<file path="src/rtl/fifo_word_packer.sv">
// rtl/fifo_word_packer.sv - packs LANES sync_fifo entries into one wide valid/ready word, with flush
module fifo_word_packer #(
  parameter int DATA_WIDTH = 8,
  parameter int LANES      = 4
) (
  input  logic                        clk,
  input  logic                        rst,
  input  logic                        fifo_empty,
  output logic                        fifo_rd_en,
  input  logic [DATA_WIDTH-1:0]       fifo_rd_data,
  input  logic                        flush,
  output logic                        out_valid,
  input  logic                        out_ready,
  output logic [DATA_WIDTH*LANES-1:0] out_data,
  output logic [LANES-1:0]            out_keep,
  output logic                        out_last
);

  localparam int CW = $clog2(LANES + 1);
  localparam logic [CW-1:0] FULL = CW'(LANES);

  typedef enum logic [1:0] {
    FILL  = 2'd0,
    DRAIN = 2'd1,
    EMIT  = 2'd2
  } state_t;

  state_t                        state;
  state_t                        state_next;
  logic [DATA_WIDTH*LANES-1:0]   asm_data;
  logic [CW-1:0]                 asm_cnt;
  logic                          pend;
  logic                          slot_free;
  logic                          xfer;
  logic                          emit_fire;
  logic [CW-1:0]                 cnt_post;
  logic [CW:0]                   inflight;
  logic [DATA_WIDTH*LANES-1:0]   partial_data;
  logic [LANES-1:0]              partial_keep;

  // Handshake qualifiers and read issue; reads are capped so landed plus in-flight lanes never exceed LANES
  always_comb begin
    slot_free  = !out_valid || out_ready;
    xfer       = (asm_cnt == FULL) && slot_free;
    emit_fire  = (state == EMIT) && slot_free;
    cnt_post   = xfer ? '0 : asm_cnt;
    inflight   = {1'b0, cnt_post} + {{CW{1'b0}}, pend};
    fifo_rd_en = (state == FILL) && !flush && !fifo_empty && (inflight < (CW + 1)'(LANES));
  end

  // Partial word for a flush: lanes beyond asm_cnt are zeroed and masked off
  always_comb begin
    partial_data = '0;
    partial_keep = '0;
    for (int i = 0; i < LANES; i++) begin
      if (CW'(i) < asm_cnt) begin
        partial_data[i*DATA_WIDTH +: DATA_WIDTH] = asm_data[i*DATA_WIDTH +: DATA_WIDTH];
        partial_keep[i] = 1'b1;
      end
    end
  end

  // Flush sequencing: stop reads, let in-flight data land and full words leave, then emit what is left
  always_comb begin
    state_next = state;
    case (state)
      FILL: begin
        if (flush) state_next = DRAIN;
      end
      DRAIN: begin
        if (!pend && (asm_cnt != FULL)) begin
          state_next = (asm_cnt == '0) ? FILL : EMIT;
        end
      end
      EMIT: begin
        if (slot_free) state_next = FILL;
      end
      default: state_next = FILL;
    endcase
  end

  // State register
  always_ff @(posedge clk or negedge rst) begin
    if (!rst) state <= FILL;
    else      state <= state_next;
  end

  // Assembly register: land the read issued last cycle into the next free lane
  always_ff @(posedge clk or negedge rst) begin
    if (!rst) begin
      asm_data <= '0;
      asm_cnt  <= '0;
      pend     <= 1'b0;
    end else begin
      pend <= fifo_rd_en;
      if (xfer || emit_fire) begin
        asm_cnt <= '0;
      end else if (pend) begin
        for (int i = 0; i < LANES; i++) begin
          if (asm_cnt == CW'(i)) asm_data[i*DATA_WIDTH +: DATA_WIDTH] <= fifo_rd_data;
        end
        asm_cnt <= asm_cnt + CW'(1);
      end
    end
  end

  // Output slot: load a full or flushed word when free, otherwise hold until accepted
  always_ff @(posedge clk or negedge rst) begin
    if (!rst) begin
      out_valid <= 1'b0;
      out_data  <= '0;
      out_keep  <= '0;
      out_last  <= 1'b0;
    end else if (xfer) begin
      out_valid <= 1'b1;
      out_data  <= asm_data;
      out_keep  <= '1;
      out_last  <= 1'b0;
    end else if (emit_fire) begin
      out_valid <= 1'b1;
      out_data  <= partial_data;
      out_keep  <= partial_keep;
      out_last  <= 1'b1;
    end else if (out_ready) begin
      out_valid <= 1'b0;
    end
  end

endmodule

</file>
<file path="config.mk">
export PLATFORM = asap7
export DESIGN_NAME = fifo_word_packer
export DESIGN_NICKNAME = d
export VERILOG_FILES = /design/src/rtl/fifo_word_packer.sv
export SDC_FILE = /design/constraint.sdc
export NUM_CORES = 1
export LEC_CHECK = 0
export ABC_AREA = 1
export BUFFER_PORTS_ARGS = -buffer_cell BUFx4_ASAP7_75t_R
export CORE_UTILIZATION = 50
export CORNER = BC
export DETAILED_ROUTE_END_ITERATION = 10
export PLACE_DENSITY = 0.82
export SYNTH_ARGS = -nofsm -noshare
export SYNTH_HDL_FRONTEND = slang
export SYNTH_SLANG_ARGS = --single-unit
export TNS_END_PERCENT = 30
</file>
<file path="constraint.sdc">
# times in ps, capacitances in fF
create_clock -name clk -period 385 [get_ports clk]
set_input_delay 77 -clock clk [delete_from_list [all_inputs] [get_ports clk]]
set_output_delay 77 -clock clk [all_outputs]
set_load 3 [all_outputs]
</file>
# Yosys cells after proc, flatten, opt, wreduce, memory -nomap -nowiden
# Cells that the tools add are included.
[classes]
add_sub_neg = 2
n_lt_le_gt_ge = 5
eq_ne = 10
muxes = 25
bitwise = 1
n_reduce_logical = 22
[op_table]
columns = ["operator", "n"]
rows = [
  ["2-to-1 mux 32 bit", 2],
  ["2-to-1 mux 8 bit", 4],
  ["AND reduction 3 bit", 5],
  ["2-to-1 mux 1 bit", 9],
  ["2-to-1 mux 3 bit", 3],
  ["2-to-1 mux 2 bit", 4],
  ["2-to-1 mux 4 bit", 2],
  ["equality test 3 x 2 -> 1 bit, second input constant", 2],
  ["logical AND 1 bit", 6],
  ["< comparator 1 x 3 -> 1 bit, first input constant", 2],
  ["< comparator 2 x 3 -> 1 bit, first input constant", 2],
  ["!= test 2 bit, second input constant", 3],
  ["case mux 2 bit (3 select lines)", 1],
  ["adder 3 x 1 -> 4 bit", 1],
  ["zero test 1 bit", 4],
  ["< comparator 4 x 3 -> 1 bit, second input constant", 1],
  ["nonzero test 2 bit", 2],
  ["adder 3 x 1 -> 3 bit, second input constant", 1],
  ["equality test 3 x 1 -> 1 bit, second input constant", 1],
  ["equality test 3 bit, second input constant", 1],
  ["zero test 3 bit", 1],
  ["!= test 3 bit, second input constant", 1],
  ["nonzero test 3 bit", 1],
  ["equality test 2 x 1 -> 1 bit, second input constant", 1],
  ["other kinds (4)", 5],
]
[totals]
ff_bits = 76
output_inout_bits = 39

# Logic depth before layout (Yosys ltp)
# Gate-level depths: netlist (run 1).
[logic_depth]
ltp_word = 7
depth_mapped = 9

# Worst setup path after synthesis (run 1)
# No wires, ideal clock.
[synth_path]
kind = "input to output"
start = "in out_ready"
end = "out fifo_rd_en"
arrival_time_ps = 151.5
required_time_ps = 308.0
path_slack_ps = 156.5
stages = 4
path_cell_list = "NOR2x1 -> INVx1 -> AO21x1 -> AND4x1"
[synth_via]
elab_chain_cells = 6
[synth_rtl]
columns = ["item", "line", "rtl"]
rows = [
  ["from (decl)", "13", "input logic out_ready,"],
  ["logical OR 1 bit", "43", "slot_free = !out_valid || out_ready;"],
  ["logical AND 1 bit", "44", "xfer = (asm_cnt == FULL) && slot_free;"],
  ["2-to-1 mux 3 bit", "46", "cnt_post = xfer ? '0 : asm_cnt;"],
  ["adder 3 x 1 -> 4 bit", "47", "inflight = {1'b0, cnt_post} + {{CW{1'b0}}, pend};"],
  ["< comparator 4 x 3 -> 1 bit", "48", "fifo_rd_en = (state == FILL) && !flush && !fifo_empty && (inflight < (CW + 1)'(LANES));"],
  ["logical AND 1 bit", "48", ""],
  ["to (decl)", "9", "output logic fifo_rd_en,"],
]
# Every way passes these cells.

# Final worst setup path (run 1)
[layout_path]
start = "reg asm_cnt[0]"
end = "out fifo_rd_en"
[layout_via]
elab_chain_cells = 6
[layout_rtl]
columns = ["item", "line", "rtl"]
rows = [
  ["from (decl)", "31", "logic [CW-1:0] asm_cnt;"],
  ["from (signal assigned)", "102", "asm_cnt <= asm_cnt + CW'(1);"],
  ["equality test 3 bit", "44", ""],
  ["logical AND 1 bit", "44", ""],
  ["2-to-1 mux 3 bit (*)", "46", ""],
  ["adder 3 x 1 -> 4 bit (*)", "47", ""],
  ["< comparator 4 x 3 -> 1 bit (*)", "48", ""],
  ["logical AND 1 bit (*)", "48", ""],
]
# Mark *: on every way between the ends. The rest lies on a longest branch, timed or not.

==> metrics.yaml, run 1 <==
detailed_routing:
  ant_nets: 0
  viasPerCell: 5.83
  vias: 3226
  drtIter0Drc: 92
  dr.pass1.iters: 2
  drc: 0
  drt-total-wl_um: 851
  wl_per_cell_um: 1.54
yosys:
  ys_seq_elements: 76
  ys_seq_area_share_pct: 54.6
  synth_top_area_share_pct: 54.6
  yosysTopAreaCell: "DFFASRHQNx1"
  synth.distinct_cells: 22
  syn-cell-area_um2: 52.7
  synth_area_per_cell_um2: 0.151
  synth_warnings: 1
  netlist_instances: 350
  ys_top_cells_by_area: "DFFASRHQNx1 (55%), NOR2x1 (13%), AOI21x1 (7.5%)"
worst_setup_path:
  cp-startpoint: "asm_cnt[0]"
  worst_ep_arrival_time_ps: 228
  start_kind: "flop"
  critical_path_class: "reg2out"
  required_ps: 308
  worst_setup_path_end_kind: "output pin"
  cp_slowest_cell: "DFFASRHQNx1"
  crit_chain: "NOR2x1, AND2x2, INVx1, AND4x1, BUFx4"
  path_max_fanout: 8
  cpPeakStageDelay_ps: 72
  r2r-start: "asm_cnt[0]"
global_route:
  grt_pass1_wl_mm: 1.43
  overflow: 0
  grt_max_degree: 77
  grtUsageTotal_pct: 7.44
  grt_pass1_vias: 3104
  grtUsagem3_pct: 14.7
  gr-usage-m2_pct: 16.6
  grt_most_used_layer: "M2"
  m4_usage_pct: 2.10
sta:
  hold_violations: 0
  period_share_pct: 79.3
  max_freq_mhz: 3280
  worst_slack_ps: 79.7
  fin_skew_ps: 4.16
  tightest_slew_ps: 178
  period_minus_slack_ps: 305
  fin_setup_tns_ps: 0
  rsz0062_at_grt: "no"
  drv_slew: 0
  setup_viol: 0
  max_slew_margin_pct: 44.5
job:
  cap_viol_max_count: 0
clock_network:
  clk_pin_slew_ps: 26
  cts_tree: "built"
  cts_buffers: 9
  htreeDepth: 3
  cts-root-buf: "BUFx2"
  cts_resized: 0
  clock_path_buffers: 2
  cts_sinks: 76
  holdBufCountCts: 0
  clk_latency_ps: 47
  post-cts-setup-buffers: 0
place:
  dp_worst_setup_slack_ps: 98.7
  dp_hpwl_um: 625
  place_congestion: 0.518
  portBuffers: 51
  placed_cell_area_um2: 62.0
power_and_ir_drop:
  p_leak_nw: 26.5
  ir_drop_mv: 5.19
  p_per_area_nw_per_um2: 20000
  power_mw: 1.27
die:
  core-area_um2: 102
  rows: 37
  io_pins: 52
  die_area_um2: 151
  die_y_um: 12.3
  die_w_um: 12.3
  start_util_pct: 51.7
finish:
  design_area_um2: 63.7
  fin_util_pct: 62.4
  drive_gt1_share_pct: 16.7
  nets: 488
  area_growth_pct: 20.7
  diodes: 0
outcome:
  status: "complete, no violations"
hold_path:
  hp-start: "asm_data[16]"
  min-delay-path-class: "reg2reg"
## routing by layer
layer	part of all wire, %	wire [µm]	vias to the layer above
M3	50	424	171
M2	37	315	1770
M1	-	-	1243
M7	0	0	-
M6	0	0	0
M5	4.6	39	0
M4	8.3	71	42
## sequential cells by signal (all words and copies together) (netlist names)
name / flops
out_valid: 1
asm_data: 32
out_keep: 4
pend: 1
out_data: 32
state: 2
asm_cnt: 3
out_last: 1
## per-stage QoR
stage | hold WS, ps | std cells
floorplan | 36.4 | 425
global placement | 37.2 | 538
detailed placement | 37.3 | 538
CTS | 34.9 | 553
global route | 36.0 | 553
finish | 34.7 | 553
## final timing paths
kind	end	slack, ps	cells after the start
max reg2reg	asm_data[29]	120	6
max	fifo_rd_en	80	5
min in group asynchronous	out_data[24]	42	1
min	out_data[16]	35	1
max in group asynchronous	out_keep[2]	288	1
min reg2reg	out_data[16]	35	1
## area by class of cell
class,instances,area [µm²]
fillers,529,38.3
flip-flops and latches,76,28.8
multi-input cells,184,19.0
repair buffers,52,5.29
inverters,76,3.40
tie cells,76,3.32
well taps,74,2.16
clock buffers,13,1.47
clock inverters,2,0.175
## worst max-delay path, delay by kind of cell (launching register included)
| family | cells | cell delay [ps] |
|---|---|---|
| AND/OR/NAND/NOR | 3 | 78 |
| flip-flops | 1 | 72 |
| buffers and inverters | 2 | 29 |
## power by group
group          internal, mW  total, mW  switching (mW)  leakage [nW]
combinational         0.224      0.562           0.339          16.7
clock                0.0928      0.194           0.101          1.28
sequential            0.431      0.517          0.0865          8.55
## cell usage after synthesis
cell,count
NOR2x1,79
DFFASRHQNx1,76
INVx1,74
AOI21x1,34
AO21x1,23
OAI22x1,17
NAND2x1,7
BUFx2,5
BUFx6f,5
NOR2x2,5
AND3x1,4
NAND3x1,4
BUFx4f,3
NAND2x2,3
OAI21x1,3
AND2x2,2
AND4x1,1
AOI211x1,1
INVx3,1
INVx4,1
OA21x2,1
TIEHIx1,1
## kinds of logic after synthesis
| kind of cell | after synthesis | share of synthesized area [%] |
|---|---|---|
| DFF | 76 | 54.6 |
| buffers and inverters | 89 | 9.18 |
| and+or+nand+nor | 105 | 18.9 |
| other | 1 | 0.0829 |
| AOI/OAI and AO/OA | 79 | 17.2 |
## placed cells by master, fill, tap and decap left out
cell type and instances:
NOR2x2 5, AND2x2 2, NOR2x1 79, BUFx4 51, BUFx8 2, NAND3x1 4, BUFx3 1, AOI211x1 1
AO21x1 23, INVx4 3, OA21x2 1, DFFASRHQNx1 76, BUFx2 9, AND4x1 1, AND3x1 4, TIEHIx1 76
NAND2x1 7, INVx1 74, NAND2x2 3, AOI21x1 34, OAI22x1 17, INVx3 1, BUFx12 2, OAI21x1 3
(Power assumes the default switching activity.)
==> run 2: changes to the inputs <==
ABC_AREA = 0   (was 1)
PLACE_DENSITY = 0.85   (was 0.82)
clock period = 260 ps   (was 385 ps; I/O delays follow)
==> metrics.yaml, run 2 <==
worst_setup_path:
  cp_slowest_cell: "DFFASRHQNx1"
  worst_setup_path_end_kind: "output pin"
  crit_chain: "INVx1, OR4x1, AOI211x1, BUFx4"
  critical_path_class: "reg2out"
  cpPeakStageDelay_ps: 59  # -13 ps
  start_kind: "flop"
  path_max_fanout: 5  # -3
  worst_ep_arrival_time_ps: 195  # -34 ps
  required_ps: 208  # -100 ps
sta:
  period_minus_slack_ps: 247
  max_slew_margin_pct: 49.5  # +5.0 points
  setup_viol: 0  # unchanged
  hold_violations: 0  # unchanged
  fin_setup_tns_ps: 0  # unchanged
  drv_slew: 0  # unchanged
  timing.hold.ws_ps: 14.6  # -20.1 ps
  period_share_pct: 94.8
  fin_skew_ps: 3.77  # -0.391 ps
  max_freq_mhz: 4060
  rsz0062_at_grt: "no"
  tightest_slew_ps: 162  # -16.0 ps
die:
  die_area_um2: 144  # -4.3%
  io_pins: 52  # unchanged
  core-area_um2: 96.6  # -5.3%
  rows: 36  # -2.7%
  start_util_pct: 51.8  # +0.058 points
  die_w_um: 12  # -2.2%
  die_y_um: 12  # -2.2%
detailed_routing:
  ant_nets: 0  # unchanged
  drtIter0Drc: 82  # -11%
  dr.pass1.iters: 4  # +2
  drc: 0  # unchanged
  viasPerCell: 6.02  # +3.2%
  drt-m2-wl_um: 300  # -4.8%
  wl_m3_um: 428  # +0.94%
  wl_per_cell_um: 1.64  # +6.5%
  dr_wl_m4_um: 101  # +42%
  vias: 3172  # -1.7%
  drt-total-wl_um: 864  # +1.5%
power_and_ir_drop:
  p_leak_nw: 26.5  # about the same
  p_per_area_nw_per_um2: 30100  # +50%
  ir_drop_mv: 8.52  # +64%
clock_network:
  clk_latency_ps: 46  # about the same
  clock_path_buffers: 2  # unchanged
  cts-root-buf: "BUFx2"
  cts_resized: 0  # unchanged
  cts_sinks: 76  # unchanged
  cts_buffers: 9  # unchanged
  cts_tree: "built"
  htreeDepth: 3  # unchanged
  clk_pin_slew_ps: 27  # about the same
yosys:
  synth_ff_type: "DFFASRHQNx1"
  yosysTopAreaCell: "DFFASRHQNx1"
  ys_seq_area_share_pct: 57.6  # +3.0 points
  ys_top_cells_by_count: "DFFASRHQNx1 (76), INVx1 (75), AND3x1 (37)"
  synth_top_area_share_pct: 57.6  # +3.0 points
  syn-cell-area_um2: 50.0  # -5.2%
  synth_warnings: 1  # unchanged
  ys_top_cells_by_area: "DFFASRHQNx1 (58%), OAI22x1 (7.0%), INVx1 (6.6%)"
  synth.distinct_cells: 30  # +36%
  ys_async_sr_fraction_pct: 100  # unchanged
  netlist_instances: 323  # -7.7%
  synth_area_per_cell_um2: 0.155  # +2.8%
  synth.most_common_cell: "DFFASRHQNx1"
  ys_seq_elements: 76  # unchanged
finish:
  fillCellCount: 499  # -5.7%
  drive_gt1_share_pct: 20.7  # +4.0 points
  regArea_um2: 28.8  # unchanged
  area_growth_pct: 22.8
  multi_input_area_um2: 16.1  # -16%
  nets: 463  # -5.1%
  diodes: 0  # unchanged
  reg_top3: "asm_data (32), out_data (32), out_keep (4)"
  design_area_um2: 61.4  # -3.6%
  final_cell_mix: "DFFASRHQNx1 (76), TIEHIx1 (76), INVx1 (75)"
  finalNonFillerCells: 527  # -4.7%
place:
  portBuffers: 51  # unchanged
  place_congestion: 0.513  # -0.95%
  dp_hpwl_um: 633  # +1.2%
  placed_cell_area_um2: 59.3  # -4.5%
  dp_cells: 506  # -5.9%
hold_path:
  min-delay-path-class: "in2reg"
global_route:
  grtUsageTotal_pct: 7.43  # -0.011 points
  overflow: 0  # unchanged
  grt_pass1_wl_mm: 1.41  # -1.5%
  grt_pass1_vias: 3002  # -3.3%
  grt_max_degree: 77  # unchanged
outcome:
  status: "complete, no violations"
job:
  cap_viol_max_count: 0  # unchanged
[run 2: cell types whose count changed after synthesis, sizes merged, moves of 7 or more]
| cell | before | now |
|---|---|---|
| NOR2 | 84 | 4 |
| AND3 | 4 | 37 |
| AOI21 | 34 | 2 |
| AO21 | 23 | 35 |
| OR4 | 0 | 9 |
| OAI21 | 3 | 10 |
| OAI22 | 17 | 24 |
[run 2: kinds of logic (layout without fill, tap and decap cells)]
kind of cell    count (synthesis)  count (layout)  share of synthesized area (%)
buf+inv                        95             152                           10.2
xor+xnor                        2               2                          0.641
other cells                     1              76                         0.0875
compound gates                 79              79                           18.0
flops                          76              76                           57.6
simple gates                   70              70                           13.5
[run 2: repair_timing]
item | in CTS | in global routing
hold buffers | 0 | 0
setup buffers | 2 | 3
pin swaps | 1 | 0
endpoints found under the hold margin | 0 | 0
endpoints found under the setup margin | 1 | 1
[run 2: worst max-delay path: cells and delay by family (launching register included)]
kind | cells | cell delay, ps
flip-flops | 1 | 59
AND/OR/NAND/NOR | 1 | 29
AO/OA/AOI/OAI | 1 | 15
buffers and inverters | 2 | 45
[run 2: path summary, 6_finish.rpt]
path | from | cells after the start | endpoint | slack (ps)
max in group asynchronous | rst | 1 | asm_data[29] | 193
setup reg to reg | asm_cnt[1] | 6 | out_data[0] | 42
hold reg to reg | asm_data[10] | 1 | out_data[10] | 35
hold / removal | out_ready | 2 | out_valid | 15
setup / recovery | state[0] | 4 | fifo_rd_en | 13
min in group asynchronous | rst | 1 | out_last | 18
[run 2: layer usage]
metal  vias up  GRT usage [%]  share of wire, %
M7           -              0                 0
M6           0              0                 0
M5           0           2.55               3.9
M4          36           2.69                12
M3         248           14.5                50
M2        1662           17.0                35
M1        1226              -                 -
[run 2: layout make-up]
type	count	share of cell area (%)
clock buffer	14	2.52
clock inverter	2	0.261
inverter	76	5.44
multi-input combinational	151	26.2
sequential	76	46.9
tap	72	3.42
tie	76	5.41
timing repair buffer	60	9.86
[run 2: power breakdown]
part	leakage, nW	switching [mW]	internal [mW]
logic	16.9	0.428	0.363
clock network	1.31	0.151	0.142
registers	8.24	0.141	0.624
[run 2: through the flow]
step	utilization, %	power (mW)	setup slack [ps]
after detailed placement	61.4	1.55	41.6
final	63.6	1.85	13.4
after global placement	61.4	1.54	45.2
after global routing	63.6	1.91	2.79
after floorplan	-	1.37	85.8
after CTS	63.3	1.84	4.27
==> run 3: changes to the inputs <==
--- a/config.mk
+++ b/config.mk
@@ -8,8 +8,9 @@
 export ABC_AREA = 0
 export BUFFER_PORTS_ARGS = -buffer_cell BUFx4_ASAP7_75t_R
-export CORE_UTILIZATION = 50
+export CORE_MARGIN = 1
+export CORE_UTILIZATION = 52
 export CORNER = BC
 export DETAILED_ROUTE_END_ITERATION = 10
-export PLACE_DENSITY = 0.85
+export PLACE_DENSITY = 0.87
 export SYNTH_ARGS = -nofsm -noshare
 export SYNTH_HDL_FRONTEND = slang
==> constraint.sdc (replaced) <==
# times in ps, capacitances in fF
create_clock -name clk -period 260 [get_ports clk]
set_input_delay 26 -clock clk [delete_from_list [all_inputs] [get_ports clk]]
set_output_delay 26 -clock clk [all_outputs]
set_load 3 [all_outputs]
==> metrics.yaml, run 3 (same netlist as run 2, synthesis figures left out) <==
power_and_ir_drop:
  ir_drop_mv: 7.70  # -9.6%
  p_per_area_nw_per_um2: 30000  # -0.31%
  pwr-share-clk_pct: 15.9  # about the same
  seq_power_share_pct: 42.1  # +0.7 points
  switchingPower_uw: 731  # +1.5%
  combinationalPowerShare_pct: 41.9  # -0.9 points
  p_int_mw: 1.11  # -1.6%
  p_leak_nw: 26.3  # -0.82%
  swShare_pct: 39.7  # +0.74 points
sta:
  max_freq_mhz: 4170  # +2.9%
  rsz0062_at_grt: "no"
  worst_slack_ps: 20.3  # +6.92 ps
  drv_slew: 0  # unchanged
  fin_skew_ps: 4.67  # +0.897 ps
  setup_viol: 0  # unchanged
  hold_violations: 0  # unchanged
  period_minus_slack_ps: 240  # -6.92 ps
  period_share_pct: 92.2  # -2.7 points
  max_slew_margin_pct: 51.5  # +2.1 points
  tightest_slew_ps: 155  # -6.61 ps
  fin_setup_tns_ps: 0  # unchanged
die:
  start_util_pct: 52.6  # +0.86 points
  io_pins: 52  # unchanged
  die_y_um: 11.8  # -1.6%
  die_w_um: 11.8  # -1.6%
  rows: 36  # unchanged
  core-area_um2: 95.0  # -1.6%
  die_area_um2: 139  # -3.2%
detailed_routing:
  wl_per_cell_um: 1.68  # +2.6%
  drt-total-wl_um: 888  # +2.8%
  drtIter0Drc: 177  # +120%
  vias: 3291  # +3.8%
  viasPerCell: 6.23  # +3.6%
  drc: 0  # unchanged
  ant_nets: 0  # unchanged
  dr.pass1.iters: 4  # unchanged
finish:
  area_growth_pct: 22.7  # about the same
  final_cell_mix: "DFFASRHQNx1 (76), TIEHIx1 (76), INVx1 (75)"
  diodes: 0  # unchanged
  drive_gt1_share_pct: 20.8  # +0.17 points
  fillCellCount: 459  # -8.0%
  nets: 464  # +0.22%
  design_area_um2: 61.3  # about the same
  reg_top3: "asm_data (32), out_data (32), out_keep (4)"
worst_setup_path:
  cp_slowest_cell: "DFFASRHQNx1"
  worst_setup_path_end_kind: "output pin"
  critical_path_class: "reg2out"
  required_ps: 234  # +26 ps
  start_kind: "flop"
  path_max_fanout: 8  # +3
  crit_chain: "NAND2x1, OR3x1, AOI211x1, BUFx4"
  worst_ep_arrival_time_ps: 214  # +19 ps
  cpPeakStageDelay_ps: 69  # +10 ps
global_route:
  grtUsageTotal_pct: 8.08  # +0.65 points
  grt_pass1_vias: 3041  # +1.3%
  grt_pass1_wl_mm: 1.43  # +1.4%
  grt_max_degree: 77  # unchanged
  overflow: 0  # unchanged
clock_network:
  cts-root-buf: "BUFx2"
  cts_buffers: 9  # unchanged
  cts_resized: 0  # unchanged
  post-cts-setup-buffers: 0  # -2
  clk_pin_slew_ps: 30  # +3 ps
  cts_sinks: 76  # unchanged
  holdBufCountCts: 4  # +4
  htreeDepth: 3  # unchanged
  clock_path_buffers: 2  # unchanged
  clk_latency_ps: 48  # +2 ps
  cts_tree: "built"
place:
  placed_cell_area_um2: 59.3  # about the same
  portBuffers: 51  # unchanged
  dp_hpwl_um: 658  # +4.0%
  place_congestion: 0.518  # +0.84%
  dp_worst_setup_slack_ps: 47.8  # +6.24 ps
hold_path:
  min-delay-path-class: "in2reg"
job:
  cap_viol_max_count: 0  # unchanged
outcome:
  status: "complete, no violations"
==> run 3: changes by cell type in the layout (fill, tap and decap cells not counted) <==
cell	before	now
BUFx3	8	5
BUFx2	10	14
BUFx12	2	3
INVx3	1	2
BUFx6f	1	0
INVx5	0	1
BUFx8	2	0
==> run 3: layer usage <==
layer	wire length, µm	vias to the layer above	global-route usage [%]
M2	293	1761	18.1
M4	110	31	2.56
M6	0	0	0
M3	447	271	15.9
M7	0	-	0
M1	-	1228	-
M5	36	0	3.40
==> run 3: path summary, 6_finish.rpt <==
kind | startpoint | end | slack, ps | cells past startpoint
min in group asynchronous | rst | out_data[7] | 6 | 2
hold / removal | fifo_rd_data[4] | asm_data[4] | 3 | 3
setup reg to reg | asm_cnt[0] | out_data[15] | 39 | 5
setup / recovery | asm_cnt[0] | fifo_rd_en | 20 | 4
max in group asynchronous | rst | asm_cnt[1] | 209 | 2
hold reg to reg | asm_data[2] | out_data[2] | 33 | 1
==> run 3: worst max-delay path: cells and delay by family, from the launching register on <==
| kind | cells | cell delay (ps) |
|---|---|---|
| flip-flops | 1 | 69 |
| AND/OR/NAND/NOR | 2 | 49 |
| buffers and inverters | 1 | 26 |
| AO/OA/AOI/OAI | 1 | 21 |
==> run 3: cell type report <==
class | instances | area (µm²) | share of cell area [%]
multi-input cells | 151 | 16.1 | 26.2
clock inverters | 4 | 0.335 | 0.547
inverters | 76 | 3.34 | 5.44
flip-flops and latches | 76 | 28.8 | 47.0
well taps | 72 | 2.10 | 3.42
repair buffers | 61 | 6.01 | 9.79
tie cells | 76 | 3.32 | 5.42
clock buffers | 12 | 1.36 | 2.21
==> run 3: power groups by stage <==
stage | Clock [mW] | Combinational (mW) | Sequential [mW]
after floorplan | 0 | 0.617 | 0.755
after global placement | 0 | 0.755 | 0.784
after detailed placement | 0 | 0.769 | 0.790
after CTS | 0.295 | 0.772 | 0.777
after global routing | 0.310 | 0.805 | 0.788
final | 0.293 | 0.772 | 0.776
==> run 3: per-stage QoR <==
step / util (%) / hold slack, ps / std cells / total power, mW
6_report: 64.6 / 3.21 / 528 / 1.84
5_1_grt: 64.6 / 0.449 / 528 / 1.90
4_1_cts: 64.5 / 1.80 / 527 / 1.84
2_1_floorplan: - / 9.10 / 398 / 1.37
3_3_place_gp: 62.4 / 38.1 / 507 / 1.54
3_5_place_dp: 62.4 / 38.5 / 507 / 1.56
